==> src/rtl/booth_pkg.sv <==
// booth_pkg: shared types and helpers for the sequential radix-4 Booth multiplier.
//   state_t       : controller states (IDLE, BUSY, DONE)
//   booth_digit_t : decoded Booth digit {neg, one, two}
//   ndig(n)       : number of radix-4 digits needed for an n-bit operand
package booth_pkg;

    typedef enum logic [1:0] {
        IDLE = 2'd0,
        BUSY = 2'd1,
        DONE = 2'd2
    } state_t;

    // Selects 0, +/-1 or +/-2 times the multiplicand.
    // Zero is one=0 and two=0; neg is never set for zero.
    typedef struct packed {
        logic neg;
        logic one;
        logic two;
    } booth_digit_t;

    function automatic int ndig(input int n);
        return (n + 2) / 2;
    endfunction

endpackage

==> src/rtl/booth_enc.sv <==
// booth_enc: radix-4 Booth digit encoder.
//   win   in  3  multiplier window {b[2i+1], b[2i], b[2i-1]}
//   digit out    decoded digit {neg, one, two}
module booth_enc
    import booth_pkg::*;
(
    input  logic [2:0]   win,
    output booth_digit_t digit
);

    always_comb begin
        digit = '0;
        case (win)
            3'b001, 3'b010: digit.one = 1'b1;
            3'b011:         digit.two = 1'b1;
            3'b100:         begin digit.two = 1'b1; digit.neg = 1'b1; end
            3'b101, 3'b110: begin digit.one = 1'b1; digit.neg = 1'b1; end
            default:        digit = '0;
        endcase
    end

endmodule

==> src/rtl/booth_mul_seq.sv <==
// booth_mul_seq: iterative radix-4 Booth multiplier, one digit per clock.
//   clk, rst_n           clock, asynchronous active-low reset
//   in_valid/in_ready    operand handshake (A, B, is_signed sampled on accept)
//   out_valid/out_ready  result handshake; result held while stalled
//   result               2N-bit product (two's complement when signed)
// Optional: define BOOTH_EARLY_TERM_EN to finish as soon as every remaining
// Booth digit is zero (latency = digits actually needed, minimum 1).
module booth_mul_seq
    import booth_pkg::*;
#(
    parameter int N = 10
) (
    input  logic           clk,
    input  logic           rst_n,
    input  logic           in_valid,
    output logic           in_ready,
    input  logic           is_signed,
    input  logic [N-1:0]   A,
    input  logic [N-1:0]   B,
    output logic           out_valid,
    input  logic           out_ready,
    output logic [2*N-1:0] result
);

    localparam int NDIG = ndig(N);
    localparam int EW   = N + 2;
    localparam int AW   = 2 * N + 4;
    localparam int CW   = $clog2(NDIG) + 1;

    state_t         state;
    // Multiplicand pre-shifted by 2i, so no variable shifter is needed.
    logic [AW-1:0]  a_sh;
    // Multiplier shifted right by 2 each digit; bit 0 is b[2i-1].
    logic [EW:0]    b_sh;
    logic [AW-1:0]  acc;
    logic [CW-1:0]  cnt;

    logic [EW-1:0]  a_ext;
    logic [EW-1:0]  b_ext;
    booth_digit_t   digit;
    logic [AW-1:0]  mag;
    logic [AW-1:0]  addend;
    logic [AW-1:0]  acc_next;
    logic [EW:0]    b_next;
    logic           finish;

    booth_enc u_enc (
        .win   (b_sh[2:0]),
        .digit (digit)
    );

    always_comb begin
        a_ext    = is_signed ? {{2{A[N-1]}}, A} : {2'b00, A};
        b_ext    = is_signed ? {{2{B[N-1]}}, B} : {2'b00, B};
        mag      = digit.two ? {a_sh[AW-2:0], 1'b0} : (digit.one ? a_sh : '0);
        addend   = digit.neg ? (~mag + AW'(1)) : mag;
        acc_next = acc + addend;
        // Arithmetic shift keeps the upper bits equal to the extended sign.
        b_next   = {{2{b_sh[EW]}}, b_sh[EW:2]};
`ifdef BOOTH_EARLY_TERM_EN
        // Remaining windows of identical bits all decode to zero.
        finish   = (cnt == CW'(NDIG - 1)) || (&b_next) || !(|b_next);
`else
        finish   = (cnt == CW'(NDIG - 1));
`endif
    end

    always_ff @(posedge clk or negedge rst_n) begin
        if (!rst_n) begin
            state     <= IDLE;
            in_ready  <= 1'b1;
            out_valid <= 1'b0;
            result    <= '0;
            a_sh      <= '0;
            b_sh      <= '0;
            acc       <= '0;
            cnt       <= '0;
        end else begin
            case (state)
                IDLE: begin
                    if (in_valid && in_ready) begin
                        a_sh     <= {{(AW - EW){a_ext[EW-1]}}, a_ext};
                        b_sh     <= {b_ext, 1'b0};
                        acc      <= '0;
                        cnt      <= '0;
                        in_ready <= 1'b0;
                        state    <= BUSY;
                    end
                end
                BUSY: begin
                    acc  <= acc_next;
                    a_sh <= {a_sh[AW-3:0], 2'b00};
                    b_sh <= b_next;
                    cnt  <= cnt + CW'(1);
                    if (finish) begin
                        result    <= acc_next[2*N-1:0];
                        out_valid <= 1'b1;
                        state     <= DONE;
                    end
                end
                DONE: begin
                    if (out_ready) begin
                        out_valid <= 1'b0;
                        in_ready  <= 1'b1;
                        state     <= IDLE;
                    end
                end
                default: begin
                    state     <= IDLE;
                    in_ready  <= 1'b1;
                    out_valid <= 1'b0;
                end
            endcase
        end
    end

endmodule

==> config.mk <==
export PLATFORM = asap7
export DESIGN_NAME = booth_mul_seq
export DESIGN_NICKNAME = d
export VERILOG_FILES = /design/src/rtl/booth_pkg.sv /design/src/rtl/booth_enc.sv /design/src/rtl/booth_mul_seq.sv
export SDC_FILE = /design/constraint.sdc
export NUM_CORES = 1
export LEC_CHECK = 0
export BUFFER_PORTS_ARGS = -buffer_cell BUFx4_ASAP7_75t_R
export CORE_MARGIN = 1
export CORE_UTILIZATION = 35
export CORNER = BC
export CTS_CLUSTER_DIAMETER = 8
export DETAILED_ROUTE_END_ITERATION = 8
export GPL_TIMING_DRIVEN = 0
export PLACE_DENSITY = 0.61
export SLEW_MARGIN = 20
export SYNTH_ARGS = -nofsm -noshare
export SYNTH_HDL_FRONTEND = slang
export SYNTH_HIERARCHICAL = 1
export SYNTH_MINIMUM_KEEP_SIZE = 0
export SYNTH_SLANG_ARGS = --single-unit
==> constraint.sdc <==
# times in ps, capacitances in fF
create_clock -name clk -period 454 [get_ports clk]
set_input_delay 0 -clock clk [delete_from_list [all_inputs] [get_ports clk]]
set_output_delay 0 -clock clk [all_outputs]
set_load 2 [all_outputs]
# == Yosys cells after proc, flatten, opt, wreduce, memory -nomap -nowiden ==
# Cells that the tools add are included.
# op_classes
add_sub_neg,3
mul,0
div,0
magnitude_cmp,0
eq_ne,12
shifts,0
mux,26
n_bitwise,3
n_reduce_logical,12
# op_table
cell,n
$mux W24,5
$pmux W24 S2,2
$pmux W13 S2,1
$add A24 B1 Y24 const B,1
$add A24 B24 Y24,1
$mux W12,2
$not A24 Y24,1
$mux W13,1
$reduce_and A3 Y1,4
$eq A3 B3 Y1 const B,3
$pmux W4 S2,1
$mux W1,7
$eq A3 B2 Y1 const B,2
$mux W2,3
$ne A2 B2 Y1 const B,3
$pmux W1 S3,2
$pmux W2 S3,1
$add A4 B1 Y4 const B,1
$eq A4 B3 Y1 const B,1
$mux W4,1
$reduce_and A2 Y1,2
$reduce_or A4 Y1,1
$eq A3 B1 Y1 const B,1
$reduce_or A3 Y1,1
7 further kinds,8
# word_totals
reg_bits,89
latch_bits,0
mem_bits_rw,0
romBits,0
in_bits,25
out_inout_bits,22
word_cells,65
memories,0

# == Logic depth before layout (Yosys ltp) ==
# Gate-level depths: netlist of the first run.
# logic_depth
word_depth,10
depth_mapped,20
mapped_depth_nobuf,16

# == Cells and area by module ==
# Netlist of the first run, hierarchy kept.
# by_module_without_submodules
module,instances,cells_each,area_each_um2,seq_area_each_um2
booth_mul_seq,1,665,92.641,30.705
booth_enc,1,6,0.598,0.000

# == Worst setup path after synthesis of the first run ==
# Ideal clock, no wire load.
# synth_timing
kind,reg2reg
startpoint,register b_sh[2]
endpoint,register acc[14]
setup_ps,15.7
arrival_ps,419.8
required_time_ps,438.3
path_slack_ps,18.6
path_stages_with_launch,21
path_buffers,4
period_less_slack_ps,435.4
cell_sequence,DFFASRHQNx1 -> INVx1 -> INVx2 -> OR3x1 -> OAI21x1 -> BUFx12f -> BUFx12f -> BUFx6f -> OR4x1 -> OA211x2 -> BUFx3 -> FAx1 -> NOR2x1 -> MAJx2 -> INVx1 -> AO32x1 -> AO221x1 -> AND4x1 -> AO21x1 -> XNOR2x2 -> OAI22x1
# synth_rtl
element,line_no,source
"start, declared",booth_mul_seq.sv:34,logic [EW:0] b_sh;
"start signal, assigned",booth_mul_seq.sv:83,"b_sh <= {b_ext, 1'b0};"
"start signal, assigned",booth_mul_seq.sv:93,b_sh <= b_next;
"end signal, assigned",booth_mul_seq.sv:91,acc <= acc_next;
"end, declared",booth_mul_seq.sv:35,logic [AW-1:0] acc;

==> summary.log, run 1 <==
[sta] endpoints failing hold 0
[logic_synthesis] synthesized area 93.2 um2
[critical_path] end point of the critical path result[18]$_DFFE_PN0P_
[clocking] number of clock buffers inserted by TritonCTS 9
[critical_path] slowest stage cell, crit path DFFASRHQNx1_ASAP7_75t_R
[layout] fraction of final layout cells sized beyond drive strength 1 0.406
[critical_path] Worst setup SP type flip-flop
[sta] RSZ-0062 raised after global routing no
[logic_synthesis] Synth warnings 33
[flow_run] max capacitance violation total 0
[sta] slew margin rel. 0.540
[critical_path] critical path endpoint category flip-flop
[sta] Hold Worst Slack 1.91 ps
[logic_synthesis] count of distinct cell types in the synthesized netlist 49
[critical_path] RR Startpoint b_sh[2]$_DFFE_PN0P_
[global_route] global-route wire length before repair 3.14 mm
[logic_synthesis] mean instance size in the synthesized netlist 0.139 um2
[clocking] Reg clk slew, reported paths 20 ps
[route] number of vias after detailed routing 6875
[clocking] root buffer cell BUFx4_ASAP7_75t_R
[logic_synthesis] sequential cell area fraction in the yosys report 0.329
[critical_path] worst reg2reg setup slack 9 ps
[die] Die Width 18.3 um
[clocking] count of H-tree levels built during CTS 3
[route] First DRT Iteration DRCs 183
[die] # rows 60
[critical_path] worst setup path startpoint b_sh[2]$_DFFE_PN0P_
[sta] Slew @ Worst Pin 147 ps
[sta] worst clock skew 3.38 ps
[layout] antenna diode count 0
[clocking] clock latency on the worst-skew pair 49 ps
[critical_path] worst reg2reg endpoint result[18]$_DFFE_PN0P_
[route] post-route DRC violation count 0
[route] detailed-router iteration count before antenna repair 3
[die] effective utilization at floorplan 0.354
[place] routability congestion estimate 0.573
[logic_synthesis] total of flip-flops plus latches after synthesis 81
[die] die outline area 336 um2
[logic_synthesis] number of instances in the synthesized netlist 671
[sta] final worst-path cycle share 0.980
[clocking] clock tree from TritonCTS done
[layout] Net count, final 895
[critical_path] series of cell instances along the critical path INVx2, INVx2, OR3x1, OAI21x1, BUFx12f, BUFx12f, BUFx6f, OR4x1, OA211x2, BUFx3, FAx1, NOR2x1, MAJx2, INVx1, AO32x1, AO221x1, AND4x2, AND4x2, OR4x1, OA211x2
[min_path] Min-Delay Path Class input port to flip-flop
[layout] relative area change from synthesis to final layout 19.5%
[critical_path] data arrival time of the worst path 481 ps
[critical_path] logic depth of the worst register-to-register path 20
[critical_path] maximum fanout along the worst path 10
[critical_path] delay of the slowest critical-path stage 49 ps
[die] area of the core 263 um2
[global_route] Remaining Overflow, GRT 0
[global_route] vias in the first global route 6094
[clocking] maximum clock path buffer count 2
[global_route] global-route usage over all layers 0.0721
[sta] final period demand of the worst path 445 ps
[die] I/O pins 47
[place] PortBufs 46
[route] average routed wire per standard cell 2.01 um
[route] number of nets with antenna violations after routing 0
[sta] number of endpoints failing setup at the final stage 0
[route] average via count per standard cell 6.92
[sta] final-report max-slew violation count 0
[critical_path] Data required, critical path 490 ps
[place] Detailed Place HPWL 1.49 mm
[logic_synthesis] cell taking the most area after synthesis DFFASRHQNx1_ASAP7_75t_R
[outcome] status finished clean
[logic_synthesis] post-synth top area share 0.329
[global_route] largest net degree at the start of global routing 45
[clocking] CTS sink count 81
[critical_path] Worst Setup Path Type flip-flop to flip-flop
[die] height of the die 18.3 um
[sta] maximum clock frequency 2.25 GHz
[logic_synthesis] cell types with the largest area share after synthesis DFFASRHQNx1_ASAP7_75t_R, XNOR2x2_ASAP7_75t_R, NAND2x1_ASAP7_75t_R
[route] total length of routed wires 2.00 mm
[kinds of logic after synthesis]
| logic type | count (synthesis) | share of synthesized area |
|---|---|---|
| buf+inv | 110 | 0.0741 |
| other cells | 1 | 0.000469 |
| flops | 81 | 0.329 |
| simple gates | 200 | 0.202 |
| xor+xnor | 55 | 0.0952 |
| fa+ha+maj | 11 | 0.0163 |
| compound gates | 213 | 0.283 |
[synth_stat cells (all sizes together)]
| master | count |
|---|---|
| DFFASRHQN | 81 |
| INV | 66 |
| NAND2 | 47 |
| XNOR2 | 47 |
| AO21 | 44 |
| BUF | 44 |
| OA211 | 31 |
| NOR2 | 29 |
| OR3 | 29 |
| AOI21 | 24 |
| AND2 | 23 |
| OR2 | 23 |
| OA21 | 20 |
| OAI21 | 20 |
| OAI22 | 18 |
| AOI22 | 17 |
| AND3 | 13 |
| AND4 | 11 |
| MAJ | 10 |
| AO22 | 9 |
| OR4 | 9 |
| AO32 | 8 |
| XOR2 | 8 |
| NAND3 | 7 |
| AO31 | 6 |
| OA31 | 5 |
| NOR3 | 4 |
| AND5 | 3 |
| AO211 | 3 |
| OA22 | 3 |
| AO221 | 2 |
| AOI211 | 2 |
| OR5 | 2 |
| AO222 | 1 |
| FA | 1 |
| TIEHI | 1 |
[worst min path at each step]
| stage | from | end | slack [ps] | cells past startpoint |
|---|---|---|---|---|
| 3_3_place_gp | A[1] | a_sh[1]$_DFFE_PN0P_ | 20 | 2 |
| 5_1_grt | A[0] | a_sh[0]$_DFFE_PN0P_ | 0.7 | 5 |
| 3_5_place_dp | A[0] | a_sh[0]$_DFFE_PN0P_ | 20 | 2 |
| 2_1_floorplan | rst_n | in_ready$_DFFE_PN1P_ | -26 | 0 |
| 6_report | A[1] | a_sh[1]$_DFFE_PN0P_ | 2 | 5 |
| 4_1_cts | A[1] | a_sh[1]$_DFFE_PN0P_ | 0.9 | 5 |
[sequential cells by signal, indices dropped and copies added, names as in the netlist]
name,cells
b_sh,13
out_valid,1
result,20
a_sh,20
state,2
acc,20
cnt,4
in_ready,1
[critical path: cells and delay by family, from the launching register on]
| family | cells | cell delay (ps) |
|---|---|---|
| compound gates | 5 | 111 |
| fa+ha+maj | 2 | 42 |
| flops | 1 | 49 |
| buf+inv | 7 | 92 |
| simple gates | 6 | 131 |
[area by class of cell]
type                            count  area (um2)
Tap cell                          120        3.50
Clock buffer                       13        1.68
Sequential cell                    81        30.7
Fill cell                        1340         152
Buffer                             44        3.95
Timing Repair Buffer              107        9.21
Clock inverter                      3       0.248
Tie cell                           81        3.54
Inverter                           66        2.97
Multi-Input combinational cell    479        55.6
[routing by layer]
layer	wire (um)	up-vias	track usage
M6	0	0	0
M5	20	0	0.0102
M4	120	27	0.0165
M2	878	3918	0.182
M1	-	2660	-
M7	0	-	0
M3	982	270	0.143
[per-stage QoR]
stage               setup TNS (ps)  utilization  instance area, um2  std cells  setup slack (ps)
global route                     0        0.423                 111        994             0.662
finish                           0        0.423                 111        994              9.01
CTS                              0        0.422                 111        991              1.09
global placement             -36.1        0.399                 105        917             -10.5
detailed placement           -43.4        0.399                 105        917             -12.3
floorplan                        0            -                96.7        751              18.6
[layout by cell type (no fill, tap or decap), types with 3 or more instances in the layout]
cell / n
BUFx2_ASAP7_75t_R: 89
DFFASRHQNx1_ASAP7_75t_R: 81
TIEHIx1_ASAP7_75t_R: 81
INVx1_ASAP7_75t_R: 62
BUFx4_ASAP7_75t_R: 55
NAND2x1_ASAP7_75t_R: 47
XNOR2x2_ASAP7_75t_R: 44
AO21x1_ASAP7_75t_R: 42
OA211x2_ASAP7_75t_R: 31
NOR2x1_ASAP7_75t_R: 29
OR3x1_ASAP7_75t_R: 28
AOI21x1_ASAP7_75t_R: 24
OR2x2_ASAP7_75t_R: 23
AND2x2_ASAP7_75t_R: 22
OAI21x1_ASAP7_75t_R: 20
OA21x2_ASAP7_75t_R: 20
OAI22x1_ASAP7_75t_R: 18
AOI22x1_ASAP7_75t_R: 17
AND3x1_ASAP7_75t_R: 13
MAJx2_ASAP7_75t_R: 10
BUFx3_ASAP7_75t_R: 9
OR4x1_ASAP7_75t_R: 9
AND4x1_ASAP7_75t_R: 8
AO32x1_ASAP7_75t_R: 8
XOR2x2_ASAP7_75t_R: 7
AO22x1_ASAP7_75t_R: 7
NAND3x1_ASAP7_75t_R: 7
AO31x2_ASAP7_75t_R: 6
OA31x2_ASAP7_75t_R: 5
NOR3x1_ASAP7_75t_R: 4
INVx2_ASAP7_75t_R: 3
BUFx6f_ASAP7_75t_R: 3
INVx4_ASAP7_75t_R: 3
XNOR2x1_ASAP7_75t_R: 3
OA22x2_ASAP7_75t_R: 3
AND4x2_ASAP7_75t_R: 3
AO211x2_ASAP7_75t_R: 3
AND5x1_ASAP7_75t_R: 3
BUFx8_ASAP7_75t_R: 3
[timing repair]
item | CTS | global route
hold buffers | 56 | 0
pin swaps | 1 | 5
endpoints found under the setup margin | 6 | 5
gates resized for setup | 2 | 1
endpoints found under the hold margin | 106 | 0
setup buffers | 2 | 3
Power of run 1 is left out: the tool's default activity adds up to more than one toggle a clock period on the data nets, which glitch-free logic cannot reach.
==> run 2: changes to the inputs <==
--- a/config.mk
+++ b/config.mk
@@ -5,7 +5,9 @@
 export SDC_FILE = /design/constraint.sdc
 export NUM_CORES = 1
 export LEC_CHECK = 0
+export ABC_AREA = 1
 export BUFFER_PORTS_ARGS = -buffer_cell BUFx4_ASAP7_75t_R
+export CAP_MARGIN = 10
 export CORE_MARGIN = 1
 export CORE_UTILIZATION = 35
 export CORNER = BC
==> run 2 against run 1 <==
  * Clock skew rose by 1.5 ps
  * Via count rose by 9.2%
  * Critical path depth rose by 2
  * Non-clock buffer count rose by 2
  * Area after synthesis rose by 7.7%
  * Fmax rose by 2.5%
  * Cell count rose by 16%
  * First-iteration DRC count fell by 35%
  * Setup slack improved by 11 ps
  * Flip-flop and latch count did not move
  * Synthesized cell count rose by 20%
  * Highest routed layer unchanged
==> summary.log, run 2 <==
[outcome] status finished clean
[place] Detailed Place HPWL 1.61 mm
[layout] registers with the most flip-flops a_sh x20, acc x20, result x20
[clocking] maximum clock path buffer count 2
[critical_path] worst reg2reg endpoint result[19]$_DFFE_PN0P_
[sta] final-report max-slew violation count 0
[route] average routed wire per standard cell 1.84 um
[critical_path] slowest stage cell, crit path DFFASRHQNx1_ASAP7_75t_R
[route] detailed-router iteration count before antenna repair 4
[die] height of the die 18.9 um
[critical_path] maximum fanout along the worst path 10
[route] First DRT Iteration DRCs 119
[sta] final worst-path cycle share 0.956
[clocking] CTS sink count 81
[clocking] count of H-tree levels built during CTS 3
[clocking] root buffer cell BUFx4_ASAP7_75t_R
[logic_synthesis] cell types with the largest area share after synthesis DFFASRHQNx1_ASAP7_75t_R, NOR2x1_ASAP7_75t_R, AOI21x1_ASAP7_75t_R
[sta] RSZ-0062 raised after global routing no
[layout] fraction of final layout cells sized beyond drive strength 1 0.235
[min_path] Min-Delay Path Class input port to flip-flop
[global_route] vias in the first global route 6854
[sta] maximum clock frequency 2.30 GHz
[layout] relative area change from synthesis to final layout 20.1%
[critical_path] end point of the critical path result[19]$_DFFE_PN0P_
[logic_synthesis] synthesized area 100 um2
[route] number of vias after detailed routing 7506
[logic_synthesis] Post-synth top flop DFFASRHQNx1_ASAP7_75t_R
[critical_path] Worst setup SP type flip-flop
[sta] slew margin rel. 0.657
[layout] antenna diode count 0
[logic_synthesis] cell taking the most area after synthesis DFFASRHQNx1_ASAP7_75t_R
[critical_path] series of cell instances along the critical path INVx2, INVx2, AOI21x1, NOR2x2, BUFx12f, INVx8, NAND2x2, OAI21x1, NOR2x1, NAND2x2, NOR2x2, AOI21x1, XOR2x2, XOR2x1, OAI21x1, INVx1, NAND2x1, AOI21x1, NAND2x1, AOI21x1, OAI21x1, NAND2x1
[sta] worst clock skew 4.90 ps
[sta] setup_tns 0 ps
[die] effective utilization at floorplan 0.355
[logic_synthesis] sequential cell area fraction in the yosys report 0.306
[min_path] number of cells on the worst hold path 6
[critical_path] critical path endpoint category flip-flop
[critical_path] Data required, critical path 492 ps
[route] total length of routed wires 2.11 mm
[place] routability congestion estimate 0.564
[place] PortBufs 46
[flow_run] max capacitance violation total 0
[route] average via count per standard cell 6.53
[clocking] clock latency on the worst-skew pair 52 ps
[layout] Net count, final 1047
[global_route] global-route usage over all layers 0.0731
[critical_path] data arrival time of the worst path 472 ps
[die] # rows 62
[critical_path] CP Buf/Inv Count 5
[critical_path] worst reg2reg setup slack 20 ps
[critical_path] logic depth of the worst register-to-register path 22
[critical_path] worst setup path startpoint b_sh[1]$_DFFE_PN0P_
[clocking] clock tree from TritonCTS done
[critical_path] most frequent cell on the critical path AOI21x1_ASAP7_75t_R
[route] post-route DRC violation count 0
[layout] most common cell after layout, fill and taps aside NOR2x1_ASAP7_75t_R
[critical_path] total stage count of the critical path 22
[logic_synthesis] number of instances in the synthesized netlist 804
[critical_path] cell type group with the largest total delay on the critical path compound AO/OA/AOI/OAI gates
[critical_path] RR Startpoint b_sh[1]$_DFFE_PN0P_
[critical_path] delay of the slowest critical-path stage 51 ps
[route] number of nets with antenna violations after routing 0
[global_route] largest net degree at the start of global routing 74
[logic_synthesis] count of distinct cell types in the synthesized netlist 33
[sta] Slew @ Worst Pin 110 ps
[die] Die Width 18.9 um
[logic_synthesis] total of flip-flops plus latches after synthesis 81
[layout] most frequent cells in the layout NOR2x1_ASAP7_75t_R, INVx1_ASAP7_75t_R, BUFx2_ASAP7_75t_R
[layout] Filler Cells Inserted 1506
[sta] endpoints failing hold 0
[logic_synthesis] mean instance size in the synthesized netlist 0.125 um2
[sta] number of endpoints failing setup at the final stage 0
[die] I/O pins 47
[die] die outline area 359 um2
[logic_synthesis] fraction of registers with async set/reset 1.00
[global_route] global-route wire length before repair 3.42 mm
[logic_synthesis] Synth top cells by count NOR2x1_ASAP7_75t_R, INVx1_ASAP7_75t_R, NAND2x1_ASAP7_75t_R, DFFASRHQNx1_ASAP7_75t_R, AOI21x1_ASAP7_75t_R
[logic_synthesis] most numerous cell in the Yosys netlist NOR2x1_ASAP7_75t_R
[die] area of the core 283 um2
[clocking] Reg clk slew, reported paths 25 ps
[logic_synthesis] post-synth top area share 0.306
[logic_synthesis] Synth warnings 33
[sta] final period demand of the worst path 434 ps
[clocking] number of clock buffers inserted by TritonCTS 9
[critical_path] Worst Setup Path Type flip-flop to flip-flop
[global_route] Remaining Overflow, GRT 0
==> run 2: cell types whose count changed after synthesis, sizes merged, moves of 12 or more <==
cell / delta
XOR2: +13
INV: +57
OR2: -23
OAI21: +49
AOI21: +52
OA211: -31
OA21: -12
NAND2: +48
OR3: -29
BUF: -17
XNOR2: -41
AO21: +21
NOR2: +102
==> run 2: routing by layer <==
metal / part of all wire / wire length, um / GRT usage / vias up
M4: 0.061 / 129 / 0.0148 / 29
M3: 0.49 / 1030 / 0.145 / 286
M2: 0.43 / 916 / 0.182 / 4210
M5: 0.016 / 33 / 0.0138 / 0
M7: 0 / 0 / 0 / -
M6: 0 / 0 / 0 / 0
M1: - / - / - / 2981
==> run 2: through the flow <==
stage	util	area, um2	instances	hold WS, ps	setup WS, ps
CTS	0.423	120	1140	0.280	8.64
detailed placement	0.397	112	1054	21.5	15.6
floorplan	-	104	884	-25.8	53.1
finish	0.426	121	1150	1.97	20.0
global placement	0.397	112	1054	21.5	18.0
global route	0.426	121	1150	0.922	2.64
==> run 2: cell type report <==
cell class | count | area (um2) | share of cell area
clock buffers | 9 | 0.919 | 0.00762
inverters | 123 | 5.58 | 0.0463
flip-flops and latches | 81 | 30.7 | 0.255
repair buffers | 126 | 10.8 | 0.0897
tie cells | 81 | 3.54 | 0.0294
well taps | 124 | 3.62 | 0.0300
clock inverters | 7 | 1.34 | 0.0111
multi-input cells | 572 | 61.8 | 0.512
plain buffers | 27 | 2.33 | 0.0193
==> run 2: kinds of logic (layout without fill, tap and decap cells) <==
| family | count (synthesis) | after routing | share of synthesized area |
|---|---|---|---|
| adders and majority gates | 3 | 3 | 0.00465 |
| DFF | 81 | 81 | 0.306 |
| AOI/OAI and AO/OA | 263 | 263 | 0.296 |
| and+or+nand+nor | 279 | 279 | 0.271 |
| buffers and inverters | 150 | 292 | 0.0786 |
| other | 1 | 81 | 0.000436 |
| xor gates and xnor gates | 27 | 27 | 0.0434 |
==> run 2: worst min path at each step <==
stage | slack (ps) | start | to
finish | 2 | B[9] | b_sh[10]$_DFFE_PN0P_
global route | 0.9 | A[5] | a_sh[5]$_DFFE_PN0P_
CTS | 0.3 | B[9] | b_sh[10]$_DFFE_PN0P_
detailed placement | 22 | A[1] | a_sh[1]$_DFFE_PN0P_
global placement | 22 | A[1] | a_sh[1]$_DFFE_PN0P_
floorplan | -26 | rst_n | in_ready$_DFFE_PN1P_
==> run 2: timing repair <==
item	in CTS	in global routing
hold buffers	70	1
setup buffers	0	9
endpoints found under the setup margin	0	12
hold endpoints to repair	115	1
==> run 2: worst register-to-register path: cells and delay by family, from the launching register on <==
kind	cells	stage delay (ps)
AOI/OAI and AO/OA	7	124
and+or+nand+nor	8	119
xor gates and xnor gates	2	64
buffers and inverters	5	63
DFF	1	51
Power of run 2 is left out for the same reason.
==> run 3: changes to the inputs <==
--- a/config.mk
+++ b/config.mk
@@ -11,6 +11,7 @@
 export CORE_MARGIN = 1
 export CORE_UTILIZATION = 35
 export CORNER = BC
+export CTS_BUF_LIST = BUFx8_ASAP7_75t_R
 export CTS_CLUSTER_DIAMETER = 8
 export DETAILED_ROUTE_END_ITERATION = 8
 export GPL_TIMING_DRIVEN = 0
==> run 3 against run 2 <==
  * Clock skew decreased by 1.2 ps
  * Flip-flop and latch count unchanged
  * Critical path type unchanged
  * Routed wire length decreased by 1.8%
  * First-iteration DRC count increased by 18%
==> summary.log, run 3 (same netlist as run 2, synthesis figures left out) <==
[sta] endpoints failing hold 0
[critical_path] data arrival time of the worst path 466 ps
[die] effective utilization at floorplan 0.355
[min_path] start point of the worst hold path B[9]
[global_route] vias in the first global route 6690
[die] area of the core 283 um2
[layout] most common cell after layout, fill and taps aside NOR2x1_ASAP7_75t_R
[clocking] number of gates resized after CTS 0
[layout] Net count, final 1024
[place] Detailed Place HPWL 1.61 mm
[min_path] number of cells on the worst hold path 5
[critical_path] logic depth of the worst register-to-register path 22
[critical_path] Data required, critical path 483 ps
[min_path] Hold Crit Endpoint b_sh[10]$_DFFE_PN0P_
[clocking] Reg clk slew, reported paths 17 ps
[outcome] status finished clean
[global_route] Remaining Overflow, GRT 0
[sta] setup_tns 0 ps
[sta] Slew @ Worst Pin 175 ps
[layout] fraction of final layout cells sized beyond drive strength 1 0.215
[layout] antenna diode count 0
[critical_path] delay of the slowest critical-path stage 46 ps
[critical_path] worst reg2reg setup slack 17 ps
[flow_run] max capacitance violation total 0
[global_route] global-route usage over all layers 0.0721
[route] total length of routed wires 2.07 mm
[global_route] largest net degree at the start of global routing 80
[critical_path] critical path endpoint category flip-flop
[sta] final-report max-slew violation count 0
[route] post-route DRC violation count 0
[die] die outline area 359 um2
[route] average via count per standard cell 6.52
[clocking] maximum clock path buffer count 2
[die] I/O pins 47
[sta] final worst-path cycle share 0.962
[sta] worst clock skew 3.68 ps
[layout] most frequent cells in the layout NOR2x1_ASAP7_75t_R, INVx1_ASAP7_75t_R, NAND2x1_ASAP7_75t_R
[sta] number of endpoints failing setup at the final stage 0
[layout] registers with the most flip-flops a_sh x20, acc x20, result x20
[critical_path] series of cell instances along the critical path INVx1, INVx2, AOI21x1, NOR2x2, BUFx12f, INVx8, NAND2x2, OAI21x1, NOR2x1, NAND2x2, NOR2x2, AOI21x1, NAND2x1, AOI21x1, NOR2x2, NAND2x1, OAI21x1, OAI21x1, NOR2x1, NOR3x1, OAI21x1, NAND2x1
[critical_path] Worst Setup Path Type flip-flop to flip-flop
[critical_path] slowest stage cell, crit path DFFASRHQNx1_ASAP7_75t_R
[clocking] number of clock buffers inserted by TritonCTS 9
[clocking] root buffer cell BUFx8_ASAP7_75t_R
[clocking] CTS sink count 81
[sta] maximum clock frequency 2.29 GHz
[die] Die Width 18.9 um
[route] average routed wire per standard cell 1.84 um
[min_path] Min-Delay Path Class input port to flip-flop
[place] routability congestion estimate 0.564
[die] height of the die 18.9 um
[route] First DRT Iteration DRCs 141
[place] PortBufs 46
[die] # rows 62
[clocking] clock tree from TritonCTS done
[global_route] global-route wire length before repair 3.37 mm
[critical_path] Worst setup SP type flip-flop
[clocking] clock latency on the worst-skew pair 44 ps
[critical_path] worst reg2reg endpoint result[19]$_DFFE_PN0P_
[layout] relative area change from synthesis to final layout 19.0%
[sta] final period demand of the worst path 437 ps
[route] number of nets with antenna violations after routing 0
[critical_path] RR Startpoint b_sh[1]$_DFFE_PN0P_
[sta] slew margin rel. 0.454
[critical_path] maximum fanout along the worst path 10
[route] detailed-router iteration count before antenna repair 3
[critical_path] most frequent cell on the critical path OAI21x1_ASAP7_75t_R
[route] number of vias after detailed routing 7347
[clocking] count of H-tree levels built during CTS 3
[run 3: worst max path at each step]
stage,from,endpoint,slack [ps]
6_report,b_sh[1]$_DFFE_PN0P_,result[19]$_DFFE_PN0P_,17
4_1_cts,b_sh[1]$_DFFE_PN0P_,result[19]$_DFFE_PN0P_,12
3_5_place_dp,b_sh[1]$_DFFE_PN0P_,result[19]$_DFFE_PN0P_,16
5_1_grt,b_sh[1]$_DFFE_PN0P_,result[19]$_DFFE_PN0P_,-0.09
3_3_place_gp,b_sh[2]$_DFFE_PN0P_,result[19]$_DFFE_PN0P_,18
2_1_floorplan,b_sh[1]$_DFFE_PN0P_,result[19]$_DFFE_PN0P_,53
[run 3: layout make-up]
| cell class | instances | area (um2) |
|---|---|---|
| Tie cell | 81 | 3.54 |
| Sequential cell | 81 | 30.7 |
| Buffer | 27 | 2.33 |
| Timing Repair Buffer | 103 | 9.03 |
| Inverter | 123 | 5.55 |
| Clock inverter | 7 | 1.34 |
| Multi-Input combinational cell | 572 | 61.8 |
| Tap cell | 124 | 3.62 |
| Clock buffer | 9 | 1.57 |
| Fill cell | 1497 | 163 |
[run 3: layer usage]
metal	wire length (um)	track usage	share of wire	vias to the layer above
M1	-	-	-	2935
M2	906	0.181	0.44	4114
M3	1000	0.142	0.48	270
M4	130	0.0143	0.063	26
M5	30	0.0135	0.014	2
M6	0	0	0	0
M7	0	0	0	-
[run 3: stage by stage]
step / area [um2] / hold slack (ps) / setup slack, ps / cells / utilization
2_1_floorplan: 104 / -25.8 / 53.1 / 884 / -
3_3_place_gp: 112 / 21.5 / 18.0 / 1054 / 0.397
3_5_place_dp: 112 / 21.5 / 15.6 / 1054 / 0.397
4_1_cts: 119 / 0.0698 / 12.2 / 1119 / 0.420
5_1_grt: 119 / 1.66 / -0.0944 / 1127 / 0.422
6_report: 119 / 0.465 / 17.3 / 1127 / 0.422
[run 3: worst max-delay path, delay by kind of cell (launching register included)]
family	cells	cell delay, ps
AND/OR/NAND/NOR	11	181
AO/OA/AOI/OAI	7	131
buffers and inverters	4	52
flip-flops	1	46
[run 3: repair_timing]
action,in CTS,in global routing
endpoints found under the hold margin,99,0
hold buffers,49,0
endpoints found under the setup margin,0,11
setup buffers,0,8
Power of run 3 is left out for the same reason.
